===== src/rtl/fdiv_seq.sv =====
// Iterative IEEE-754 divider (binary32/binary64): one restoring quotient bit per cycle,
// RNE rounding, DAZ/FTZ, special-value handling and exception flags; one op in flight.
module fdiv_seq #(
    parameter int unsigned N = 32
) (
    input  logic         clk,
    input  logic         rst_n,
    input  logic         in_valid,
    output logic         in_ready,
    input  logic [N-1:0] a,
    input  logic [N-1:0] b,
    output logic         out_valid,
    input  logic         out_ready,
    output logic [N-1:0] out,
    output logic [4:0]   flags
);
    localparam int unsigned EXP_W = (N == 64) ? 11 : 8;
    localparam int unsigned MAN_W = (N == 64) ? 52 : 23;
    localparam int unsigned Q     = MAN_W + 3;
    localparam int unsigned EW    = EXP_W + 2;
    localparam int unsigned CNT_W = $clog2(Q + 1);
    localparam int unsigned BIAS  = (1 << (EXP_W - 1)) - 1;
    localparam int unsigned EMAX  = (1 << EXP_W) - 1;
    localparam logic signed [EW-1:0] E_MAX = EW'(EMAX);
    localparam logic signed [EW-1:0] E_ZERO = '0;

    if (N != 32 && N != 64) begin : g_bad_n
        $error("fdiv_seq: N must be 32 or 64");
    end

    typedef enum logic [1:0] {IDLE, DIV, NORM, DONE} state_t;

    state_t                 state;
    logic [CNT_W-1:0]       cnt;
    logic [MAN_W+1:0]       rem;
    logic [MAN_W:0]         dvs;
    logic [Q-1:0]           quo;
    logic signed [EW-1:0]   exp_r;
    logic                   sign_r;
    logic                   special_r;

    // Operand unpack and classification (subnormals read as zero)
    logic [EXP_W-1:0] ea, eb;
    logic [MAN_W-1:0] fa, fb;
    logic             a_zero, a_inf, a_nan, b_zero, b_inf, b_nan, sgn;
    logic             sp_hit;
    logic [N-1:0]     sp_out;
    logic [4:0]       sp_flags;
    logic [EW-1:0]    exp_in;

    always_comb begin
        ea       = a[N-2:MAN_W];
        eb       = b[N-2:MAN_W];
        fa       = a[MAN_W-1:0];
        fb       = b[MAN_W-1:0];
        sgn      = a[N-1] ^ b[N-1];
        a_zero   = (ea == '0);
        b_zero   = (eb == '0);
        a_inf    = (&ea) && (fa == '0);
        b_inf    = (&eb) && (fb == '0);
        a_nan    = (&ea) && (fa != '0);
        b_nan    = (&eb) && (fb != '0);
        sp_hit   = a_zero | a_inf | a_nan | b_zero | b_inf | b_nan;
        exp_in   = EW'(ea) - EW'(eb) + EW'(BIAS);
        sp_out   = {sgn, {(N-1){1'b0}}};
        sp_flags = 5'b00000;
        if (a_nan || b_nan || (a_zero && b_zero) || (a_inf && b_inf)) begin
            sp_out   = {1'b0, {EXP_W{1'b1}}, 1'b1, {(MAN_W-1){1'b0}}};
            sp_flags = 5'b10000;
        end else if (b_zero && !a_inf) begin
            sp_out   = {sgn, {EXP_W{1'b1}}, {MAN_W{1'b0}}};
            sp_flags = 5'b01000;
        end else if (a_inf) begin
            sp_out   = {sgn, {EXP_W{1'b1}}, {MAN_W{1'b0}}};
        end
    end

    // One restoring step: quotient bit is the absence of a borrow
    logic [MAN_W+2:0] diff;
    logic             no_borrow;
    logic [MAN_W+1:0] rem_nx;

    always_comb begin
        diff      = {1'b0, rem} - {2'b00, dvs};
        no_borrow = ~diff[MAN_W+2];
        rem_nx    = (no_borrow ? diff[MAN_W+1:0] : rem) << 1;
    end

    // Normalise, round to nearest even, range check
    logic                 int_b, guard, sticky, round_up, inexact;
    logic [MAN_W-1:0]     frac, frac_out;
    logic [MAN_W+1:0]     mant;
    logic signed [EW-1:0] e_n;
    logic [N-1:0]         norm_out;
    logic [4:0]           norm_flags;

    always_comb begin
        int_b = quo[Q-1];
        if (int_b) begin
            frac   = quo[Q-2:2];
            guard  = quo[1];
            sticky = quo[0] | (|rem);
        end else begin
            frac   = quo[Q-3:1];
            guard  = quo[0];
            sticky = |rem;
        end
        round_up   = guard & (sticky | frac[0]);
        inexact    = guard | sticky;
        mant       = {2'b01, frac} + (MAN_W+2)'(round_up);
        frac_out   = mant[MAN_W+1] ? mant[MAN_W:1] : mant[MAN_W-1:0];
        e_n        = exp_r - EW'(!int_b) + EW'(mant[MAN_W+1]);
        norm_out   = {sign_r, e_n[EXP_W-1:0], frac_out};
        norm_flags = {4'b0000, inexact};
        if (e_n >= E_MAX) begin
            norm_out   = {sign_r, {EXP_W{1'b1}}, {MAN_W{1'b0}}};
            norm_flags = 5'b00101;
        end else if (e_n <= E_ZERO) begin
            norm_out   = {sign_r, {(N-1){1'b0}}};
            norm_flags = 5'b00011;
        end
    end

    always_ff @(posedge clk) begin
        if (!rst_n) begin
            state     <= IDLE;
            in_ready  <= 1'b1;
            out_valid <= 1'b0;
            out       <= '0;
            flags     <= '0;
            cnt       <= '0;
            rem       <= '0;
            dvs       <= '0;
            quo       <= '0;
            exp_r     <= '0;
            sign_r    <= 1'b0;
            special_r <= 1'b0;
        end else begin
            case (state)
                IDLE: begin
                    if (in_valid) begin
                        in_ready  <= 1'b0;
                        sign_r    <= sgn;
                        special_r <= sp_hit;
                        exp_r     <= exp_in;
                        rem       <= {2'b01, fa};
                        dvs       <= {1'b1, fb};
                        quo       <= '0;
                        cnt       <= CNT_W'(Q);
                        if (sp_hit) begin
                            out   <= sp_out;
                            flags <= sp_flags;
                            state <= NORM;
                        end else begin
                            state <= DIV;
                        end
                    end
                end
                DIV: begin
                    rem <= rem_nx;
                    quo <= {quo[Q-2:0], no_borrow};
                    cnt <= cnt - CNT_W'(1);
                    if (cnt == CNT_W'(1)) state <= NORM;
                end
                NORM: begin
                    if (!special_r) begin
                        out   <= norm_out;
                        flags <= norm_flags;
                    end
                    out_valid <= 1'b1;
                    state     <= DONE;
                end
                DONE: begin
                    if (out_ready) begin
                        out_valid <= 1'b0;
                        in_ready  <= 1'b1;
                        state     <= IDLE;
                    end
                end
                default: state <= IDLE;
            endcase
        end
    end
endmodule


===== config.mk =====
export PLATFORM = ihp-sg13g2
export DESIGN_NAME = fdiv_seq
export DESIGN_NICKNAME = d
export VERILOG_FILES = /design/src/rtl/fdiv_seq.sv
export SDC_FILE = /design/constraint.sdc
export NUM_CORES = 1
export LEC_CHECK = 0
export BUFFER_PORTS_ARGS = -buffer_cell sg13g2_buf_2
export CORE_MARGIN = 20
export CORE_UTILIZATION = 35
export DETAILED_ROUTE_END_ITERATION = 10
export PLACE_DENSITY = 0.55
export SLEW_MARGIN = 10
export SYNTH_ARGS = -nofsm -noshare
export SYNTH_HDL_FRONTEND = slang
export SYNTH_SLANG_ARGS = --single-unit

===== constraint.sdc =====
create_clock -name clk -period 4.4 [get_ports clk]
set_input_delay 0.44 -clock clk [delete_from_list [all_inputs] [get_ports clk]]
set_output_delay 0.44 -clock clk [all_outputs]
set_load 0.02 [all_outputs]

==> run_results.csv, run 1 <==
group,metric,value,unit
status,outcome,"finished with violations",
status,violations,"fanout limit",
placed_design,place_congestion,0.5302,
drt,firstDrtPassIters,4,
global_route,grt_pass1_vias,9794,
floorplan,taps,0,
synth,synth_top_area_share,36.09,%
floorplan,die_h,267.1,um
critical_path,reg2reg_depth,15,
critical_path,regToRegEndpoint,"out[3]",
synth,yosysSeqAreaShare,36.09,%
finish,stdcell_count,1565,
synth,ys_ff_latch,133,
global_route,grt_pass1_wl,65070,um
floorplan,pin_count,107,
floorplan,core,0.05053,sq mm
sta,max_slew_margin,72.37,%
critical_path,path_class,"reg2reg",
critical_path,cp-end-kind,"flop",
drt,vias_per_cell,6.151,
floorplan,die-area,0.07136,sq mm
power,combPwrFrac,16.6,%
drt,avgRoutedWirePerCell,26.45,um
critical_path,start_kind,"flop",
sta,layout_min_cycle_time,3.191,ns
power,p_leak,1946,nW
drt,drc,0,
global_route,grt-ovfl-total,0,
sta,fin_skew,0.01071,ns
sta,setup_violations,0,
power,p_sw,0.9311,mW
cts,cts-resized-gates,0,
placed_design,post-place-cells,1511,
cts,cts_buffer_depth,3,
sta,tns,0,ns
placed_design,dp_hpwl,33030,um
cts,cts_hold_buf,0,
power,cellPowerDensity,192.4,mW/mm^2
synth,ys_top_cells_by_area,"dfrbpq_1, a21oi_1, o21ai_1, nand2_1, nor2_1",
drt,drt-total-wl,41390,um
sta,finalCritPeriodShare,72.52,%
sta,rsz0062_at_grt,"false",
synth,syn-cell-area,0.01806,sq mm
synth,avgSynthCellArea,13.73,sq um
power,power.internal,3.055,mW
global_route,antenna_found_initial,0,
critical_path,cp-startpoint,"quo[25]",
critical_path,crit_path_end,"out[3]",
finish,nets,1630,
floorplan,initial_core_util,35.74,%
sta,drv_fanout,1,
cts,cts_num_sinks,133,
cts,clkLatencyLatePin,0.37,ns
finish,utilization,41.02,%
synth,synthCells,1315,
synth,synth_cell_types,40,
finish,drive_above_1_share,11.63,%
floorplan,die_w,267.1,um
hold_path,hold_path_class,"in2reg",
drt,ant_nets,0,
critical_path,r2r-start,"quo[25]",
power,sw_frac_of_total,23.34,%
flow_run,maxCapViolCount,0,
sta,slew_viol_final,0,
cts,path_clk_slew,0.03,ns
synth,synth_flop_cell,"dfrbpq_1",
cts,htree_levels,5,
synth,synth_largest_area_cell,"dfrbpq_1",
sta,hold_violations,0,
power,ir_worst_vdd,4.321,mV
floorplan,num_rows,59,
power,pwr-share-seq,44.7,%
cts,cts_made_buffers,49,
critical_path,worstPathArrival,3.43,ns
finish,area_growth,14.77,%
global_route,grt_max_degree,17,
drt,drtIter0Drc,518,
critical_path,crit_required,4.63,ns
finish,antenna_cells,0,
synth,yosysWarnings,1,
cts,cts_tree,"built",
critical_path,cp_max_fo,8,
sta,tightest_slew,0.6928,ns
sta,max_freq,313.4,MHz
cts,cts_setup_buffers,0,
critical_path,regToRegSetupSlack,1.21,ns
power,clkPwrFrac,38.8,%
cts,root_buffer,"buf_8",
placed_design,port_buffers,106,
drt,vias,9626,
global_route,track_usage,7.632,%
[worst min-delay path by stage]
| stage | startpoint | end | slack (ns) | cells after the start |
|---|---|---|---|---|
| 6_report | b[17] | dvs[17] | 0.25 | 3 |
| 5_1_grt | b[1] | dvs[1] | 0.22 | 3 |
| 4_1_cts | b[17] | dvs[17] | 0.22 | 3 |
| 3_5_place_dp | out[0] | out[0] | 0.28 | 2 |
| 3_3_place_gp | flags[1] | flags[1] | 0.28 | 2 |
| 2_1_floorplan | sign_r | sign_r | 0.28 | 2 |
[flip-flops by register name, summed over array words and instances, names as in the netlist]
signal,cells
sign_r,1
special_r,1
in_ready,1
cnt,5
out_valid,1
state,2
flags,5
exp_r,10
rem,25
dvs,24
quo,26
out,32
[power by group through the flow]
stage                     registers, mW  clock network, mW  logic, mW
after floorplan                    1.76                  0      0.520
after global placement             1.79                  0      0.647
after detailed placement           1.79                  0      0.652
after CTS                          1.78               1.57      0.657
after global routing               1.79               1.63      0.740
final                              1.78               1.55      0.662
[synth_stat cells, types with 42 or more instances]
cell	n
a21oi_1	129
nand2b_1	48
nor2_1	115
a22oi_1	47
nor3_1	44
nor4_1	42
o21ai_1	125
nor2b_1	42
inv_1	52
buf_1	95
nand2_1	139
dfrbpq_1	133
[worst max-delay path, cell delays in order (launching register included)]
cell and delay, ns:
dfrbpq_1 0.18, buf_1 0.16, buf_1 0.23, buf_1 0.23, mux2_2 0.17, nand3_1 0.15
or4_1 0.31, nor3_2 0.28, o21ai_1 0.15, xnor2_1 0.17, and4_2 0.14, a21oi_2 0.17
nand3b_1 0.25, buf_1 0.19, buf_1 0.17, o21ai_1 0.11
[cell usage in the layout, fill, tap and decap left out, drive strengths merged, types with 8 or more instances in the layout]
cell and instances:
and2 18, a22oi 47, mux2 21, nor4 45, dfrbpq 133, a21oi 131
tiehi 133, nor2 117, buf 240, and4 8, nand4 19, or4 8
nand2 140, or2 20, nor2b 42, o21ai 125, a21o 24, nor3 51
xnor2 37, xor2 19, inv 57, a221oi 30, nand3 34, nand2b 48
[metrics by stage]
| stage | total power, mW | setup slack (ns) | hold slack (ns) | instance area [sq um] |
|---|---|---|---|---|
| global placement | 2.441 | 1.281 | 0.2754 | 19190 |
| floorplan | 2.275 | 2.209 | 0.2840 | 19010 |
| CTS | 4.003 | 1.184 | 0.2210 | 20720 |
| global route | 4.158 | 0.8628 | 0.2193 | 20720 |
| finish | 3.988 | 1.209 | 0.2502 | 20720 |
| detailed placement | 2.446 | 1.197 | 0.2767 | 19190 |
[cells by family (layout without fill, tap and decap cells)]
family	count (synthesis)	in the layout	synth area share, %
compound gates	357	357	19.85
flops	133	133	36.09
buf+inv	179	297	9.326
mux	21	21	2.181
other cells	1	133	0.04020
simple gates	568	568	28.02
xor+xnor	56	56	4.502
[cell type report]
type | count | area [sq um]
fillers | 3255 | 29800
multi-input cells | 1002 | 9850
flip-flops and latches | 133 | 6516
repair buffers | 191 | 1579
clock buffers | 49 | 1504
tie cells | 133 | 965.3
inverters | 52 | 283.0
clock inverters | 5 | 27.22
[metal layers]
| layer | GRT usage, % | routed length [um] |
|---|---|---|
| Metal4 | 0.1322 | 1076 |
| Metal3 | 12.38 | 18550 |
| Metal2 | 18.67 | 21760 |
| Metal5 | 0 | 0 |
(Power assumes the default switching activity.)
==> run 2, diff against run 1 <==
clock period = 3.35 ns   (was 4.4 ns; I/O delays follow)
==> run 2 against run 1 <==
Effect of this change:
- utilization barely moved
- the run still ends with fanout limit unresolved
- worst hold slack got worse by 0.12 ns
- clock skew is essentially flat
- final area about the same
- total power rose by 32%
- sequential share of layout area about the same
==> run_results.csv, run 2 (synthesized netlist as in run 1, its figures left out) <==
group,metric,value,unit
cts,cts_setup_buffers,0,
finish,utilization,41.06,%
sta,tns,0,ns
finish,antenna_cells,0,
hold_path,hold_start,"rst_n",
finish,final_common_cell,"nand2_1",
placed_design,place_congestion,0.5234,
finish,multi_input_area,0.009850,sq mm
finish,fill_cells,3286,
sta,finalCritPeriodShare,85.39,%
drt,firstDrtPassIters,7,
placed_design,post-place-cells,1513,
power,ir_worst_vdd,4.639,mV
finish,area_growth,14.88,%
critical_path,worstPathArrival,3.10,ns
finish,top_register,"out",
floorplan,core,0.05053,sq mm
placed_design,dp_hpwl,33270,um
sta,fin_skew,0.01096,ns
drt,vias_per_cell,6.176,
critical_path,r2r-start,"quo[25]",
cts,cts_hold_buf,0,
finish,seq_area,0.006516,sq mm
sta,max_freq,349.6,MHz
floorplan,pin_count,107,
drt,drtIter0Drc,505,
cts,clkLatencyLatePin,0.38,ns
sta,hold_violations,0,
cts,cts_buffer_depth,3,
drt,ant_nets,0,
sta,slew_viol_final,0,
hold_path,hold_path_class,"in2reg",
flow_run,maxCapViolCount,0,
global_route,track_usage,7.638,%
sta,rsz0062_at_grt,"false",
cts,root_buffer,"buf_8",
finish,nets,1632,
placed_design,place_ws,0.4658,ns
drt,avgRoutedWirePerCell,26.62,um
floorplan,taps,0,
critical_path,max_stage_delay,0.37,ns
global_route,grt-ovfl-total,0,
floorplan,initial_core_util,35.74,%
finish,drive_above_1_share,11.81,%
critical_path,crit_chain,"buf_1, mux2_2, nand3_1, or4_1, nor3_2, o21ai_1, xnor2_1, and4_2, a21oi_2, nand3b_1, buf_2, o21ai_1",
power,cellPowerDensity,253.1,mW/mm^2
sta,tightest_slew,0.7101,ns
critical_path,cpMostUsedCell,"o21ai_1",
cts,cts_num_sinks,133,
floorplan,die-area,0.07136,sq mm
cts,cts_made_buffers,49,
sta,max_slew_margin,71.68,%
critical_path,start_kind,"flop",
finish,stdcell_count,1567,
cts,cts-resized-gates,0,
finish,largest_register_ffs,32,
global_route,grt_max_degree,17,
placed_design,port_buffers,106,
global_route,antenna_found_initial,0,
finish,reg_top3,"out x32, quo x26, rem x25",
status,outcome,"finished with violations",
critical_path,path_class,"reg2reg",
sta,drv_fanout,1,
sta,worst_slack,0.4894,ns
power,p_leak,1938,nW
cts,path_clk_slew,0.02,ns
critical_path,cp-end-kind,"flop",
cts,cts_tree,"built",
floorplan,die_h,267.1,um
drt,vias,9678,
drt,drc,0,
global_route,grt_pass1_vias,9700,
critical_path,crit_required,3.59,ns
cts,htree_levels,5,
global_route,grt_pass1_wl,64610,um
finish,final_cell_mix,"nand2_1, dfrbpq_1, tiehi",
floorplan,num_rows,59,
critical_path,cp-startpoint,"quo[25]",
drt,drt-total-wl,41710,um
critical_path,cpMaxStageDelayCell,"nand3b_1",
sta,setup_violations,0,
status,violations,"fanout limit",
floorplan,die_w,267.1,um
sta,layout_min_cycle_time,2.861,ns
critical_path,cp_max_fo,8,
==> run 2: cell count changes in the layout (fill, tap and decap cells not counted), sizes merged <==
cell  delta
buf      +2
==> run 2: final timing paths <==
kind / endpoint / slack, ns / cells after the start
worst min-delay path: out[28] / 0.14 / 3
worst min register to register: out[15] / 0.28 / 2
worst max-delay path: out[1] / 0.49 / 12
worst max register to register: out[1] / 0.49 / 12
==> run 2: final cells by class <==
type,count,share of cell area (%)
clock buffer,49,7.251
inverter,52,1.364
sequential,133,31.41
tie,133,4.653
clock inverter,5,0.1312
timing repair buffer,193,7.706
multi-input combinational,1002,47.49
==> run 2: per-layer routing <==
layer | vias up | GRT usage (%) | wire [um] | share of wire [%]
Metal1 | 5057 | - | - | -
Metal2 | 4409 | 18.76 | 21790 | 52
Metal3 | 204 | 12.33 | 18620 | 45
Metal4 | 8 | 0.1322 | 1247 | 3.0
Metal5 | - | 0 | 47 | 0.11
==> run 2: where the power goes <==
| group | switching, mW | internal, mW |
|---|---|---|
| sequential | 0.0790 | 2.26 |
| clock | 0.615 | 1.42 |
| combinational | 0.537 | 0.335 |
| total | 1.23 | 4.02 |
==> run 2: through the flow <==
stage | power (mW) | cell area, sq um | hold WS, ns
4_1_cts | 5.268 | 20740 | 0.1098
5_1_grt | 5.471 | 20740 | 0.1076
3_3_place_gp | 3.207 | 19210 | 0.2719
2_1_floorplan | 2.988 | 19010 | 0.2840
3_5_place_dp | 3.216 | 19210 | 0.2777
6_report | 5.249 | 20740 | 0.1351
==> run 2: critical path, delay by kind of cell (launching register included) <==
kind | cells | cell delay (ns)
and+or+nand+nor | 5 | 1.34
xor gates and xnor gates | 1 | 0.18
muxes | 1 | 0.15
buffers and inverters | 2 | 0.40
AOI/OAI and AO/OA | 3 | 0.43
DFF | 1 | 0.23
==> run 3, diff against run 2 <==
BUFFER_PORTS_ARGS = not set   (was -buffer_cell sg13g2_buf_2)
DONT_BUFFER_PORTS = 1   (was not set)
PLACE_DENSITY = 0.52   (was 0.55)
==> run 3 against run 2 <==
Effect of this change:
- the run still ends with fanout limit unresolved
- final area decreased by 4.7%
- combinational power is 6.0% lower
- first-iteration DRC count fell by 1.8%
- setup slack improved by 0.031 ns
- final cell count shrank 7.0%
- clock power about the same
- via count decreased by 3.2%
- sequential share of layout area up 1.6 points
- critical path type unchanged
- critical endpoint is now out[9]
- highest routed layer unchanged
==> run_results.csv, run 3 (synthesized netlist as in run 1, its figures left out) <==
group,metric,value,unit
cts,cts-resized-gates,0,
sta,max_freq,353.4,MHz
floorplan,core,0.05053,sq mm
floorplan,die_w,267.1,um
global_route,grt-ovfl-total,0,
sta,max_slew_margin,74.88,%
drt,vias,9373,
sta,slew_viol_final,0,
sta,tns,0,ns
critical_path,path_buf_inv,3,
drt,vias_per_cell,6.429,
cts,cts_setup_buffers,0,
hold_path,worst_hold_path.num_cells,1,
critical_path,cp_max_fo,8,
floorplan,initial_core_util,35.74,%
power,cellPowerDensity,263.7,mW/mm^2
drt,wl_metal4,1490,um
critical_path,cpMostUsedCell,"buf_1",
finish,largest_register_ffs,32,
flow_run,maxCapViolCount,0,
drt,drt-metal2-wl,21140,um
critical_path,worstPathArrival,3.07,ns
global_route,grt_pass1_vias,9488,
floorplan,taps,0,
finish,fill_cells,3283,
global_route,grt_max_degree,27,
drt,drtIter0Drc,496,
drt,ant_nets,0,
finish,area_growth,9.425,%
critical_path,regToRegEndpoint,"out[9]",
sta,setup_violations,0,
drt,drt-total-wl,42060,um
sta,whs,0.04887,ns
drt,firstDrtPassIters,5,
hold_path,hold_path_class,"in2reg",
placed_design,dp_hpwl,33320,um
critical_path,max_stage_delay,0.36,ns
critical_path,path_class,"reg2reg",
hold_path,hold_start,"rst_n",
drt,metal3_length,19430,um
cts,cts_buffer_depth,3,
critical_path,cpMaxStageDelayCell,"nand3b_1",
cts,cts_tree,"built",
critical_path,critPathTopFamily,"simple AND/OR/NAND/NOR gates",
placed_design,port_buffers,0,
cts,path_clk_slew,0.02,ns
critical_path,r2r-start,"quo[25]",
finish,drive_above_1_share,5.350,%
floorplan,num_rows,59,
global_route,grt_pass1_wl,64750,um
global_route,antenna_found_initial,0,
finish,top_register,"out",
floorplan,pin_count,107,
placed_design,place_congestion,0.5184,
sta,fin_skew,0.007631,ns
global_route,track_usage,7.740,%
sta,drv_fanout,1,
sta,finalCritPeriodShare,84.46,%
cts,root_buffer,"buf_8",
status,outcome,"finished with violations",
critical_path,crit_required,3.59,ns
floorplan,die_h,267.1,um
cts,cts_hold_buf,0,
critical_path,regToRegSetupSlack,0.52,ns
finish,nets,1523,
cts,cts_made_buffers,49,
finish,final_common_cell,"nand2_1",
critical_path,crit_chain,"buf_1, mux2_2, nand4_1, buf_1, or4_1, nor3_2, o21ai_1, xnor2_1, and4_2, a21oi_2, nand3b_1, buf_1, o21ai_1",
finish,reg_top3,"out x32, quo x26, rem x25",
sta,rsz0062_at_grt,"false",
power,ir_worst_vdd,3.949,mV
drt,drc,0,
finish,final_cell_mix,"nand2_1, dfrbpq_1, tiehi",
sta,layout_min_cycle_time,2.829,ns
hold_path,worst_hold_path.endpoint,"in_ready",
cts,cts_num_sinks,133,
power,p_leak,1993,nW
critical_path,cp-end-kind,"flop",
sta,hold_violations,0,
critical_path,reg2reg_depth,13,
status,violations,"fanout limit",
drt,avgRoutedWirePerCell,28.85,um
drt,top_layer,"Metal5",
critical_path,start_kind,"flop",
floorplan,die-area,0.07136,sq mm
finish,antenna_cells,0,
sta,tightest_slew,0.6300,ns
cts,clkLatencyLatePin,0.37,ns
cts,htree_levels,5,
run 3: cell types whose count changed in the layout (fill, tap and decap cells not counted), sizes merged:
cell / before / now
buf: 242 / 133
run 3: how the worst max path moves through the flow:
stage,from,end,slack (ns),cells after the start
2_1_floorplan,quo[0],out[13],1.16,15
3_3_place_gp,quo[25],out[6],0.57,13
3_5_place_dp,quo[25],out[5],0.52,13
4_1_cts,quo[25],out[9],0.51,13
5_1_grt,quo[25],out[7],0.25,13
6_report,quo[25],out[9],0.52,13
run 3: metal layers:
layer	vias to the layer above	global-route usage, %
Metal5	-	0
Metal3	236	12.85
Metal4	2	0.1322
Metal1	4839	-
Metal2	4296	18.56
run 3: cell type report:
type	count	area [sq um]	area share [%]
Timing Repair Buffer	84	613.3	3.104
Multi-Input combinational cell	1002	9850	49.85
Clock buffer	49	1504	7.613
Tie cell	133	965.3	4.885
Sequential cell	133	6516	32.98
Inverter	52	283.0	1.433
Clock inverter	5	27.22	0.1377
run 3: where the power goes:
| part | switching [mW] | internal [mW] |
|---|---|---|
| Combinational | 0.510 | 0.311 |
| Sequential | 0.0846 | 2.26 |
| Clock | 0.623 | 1.42 |
| Total | 1.22 | 3.99 |
run 3: per-stage QoR:
step | worst slack, ns | total power, mW | cells | instance area [sq um] | utilization (%)
final | 0.5207 | 5.211 | 1458 | 19760 | 39.11
after global routing | 0.2511 | 5.427 | 1458 | 19760 | 39.11
after floorplan | 1.159 | 2.988 | 1447 | 19010 | -
after detailed placement | 0.5215 | 3.175 | 1404 | 18230 | 36.07
after global placement | 0.5701 | 3.168 | 1404 | 18230 | 36.07
after CTS | 0.5103 | 5.232 | 1458 | 19760 | 39.11
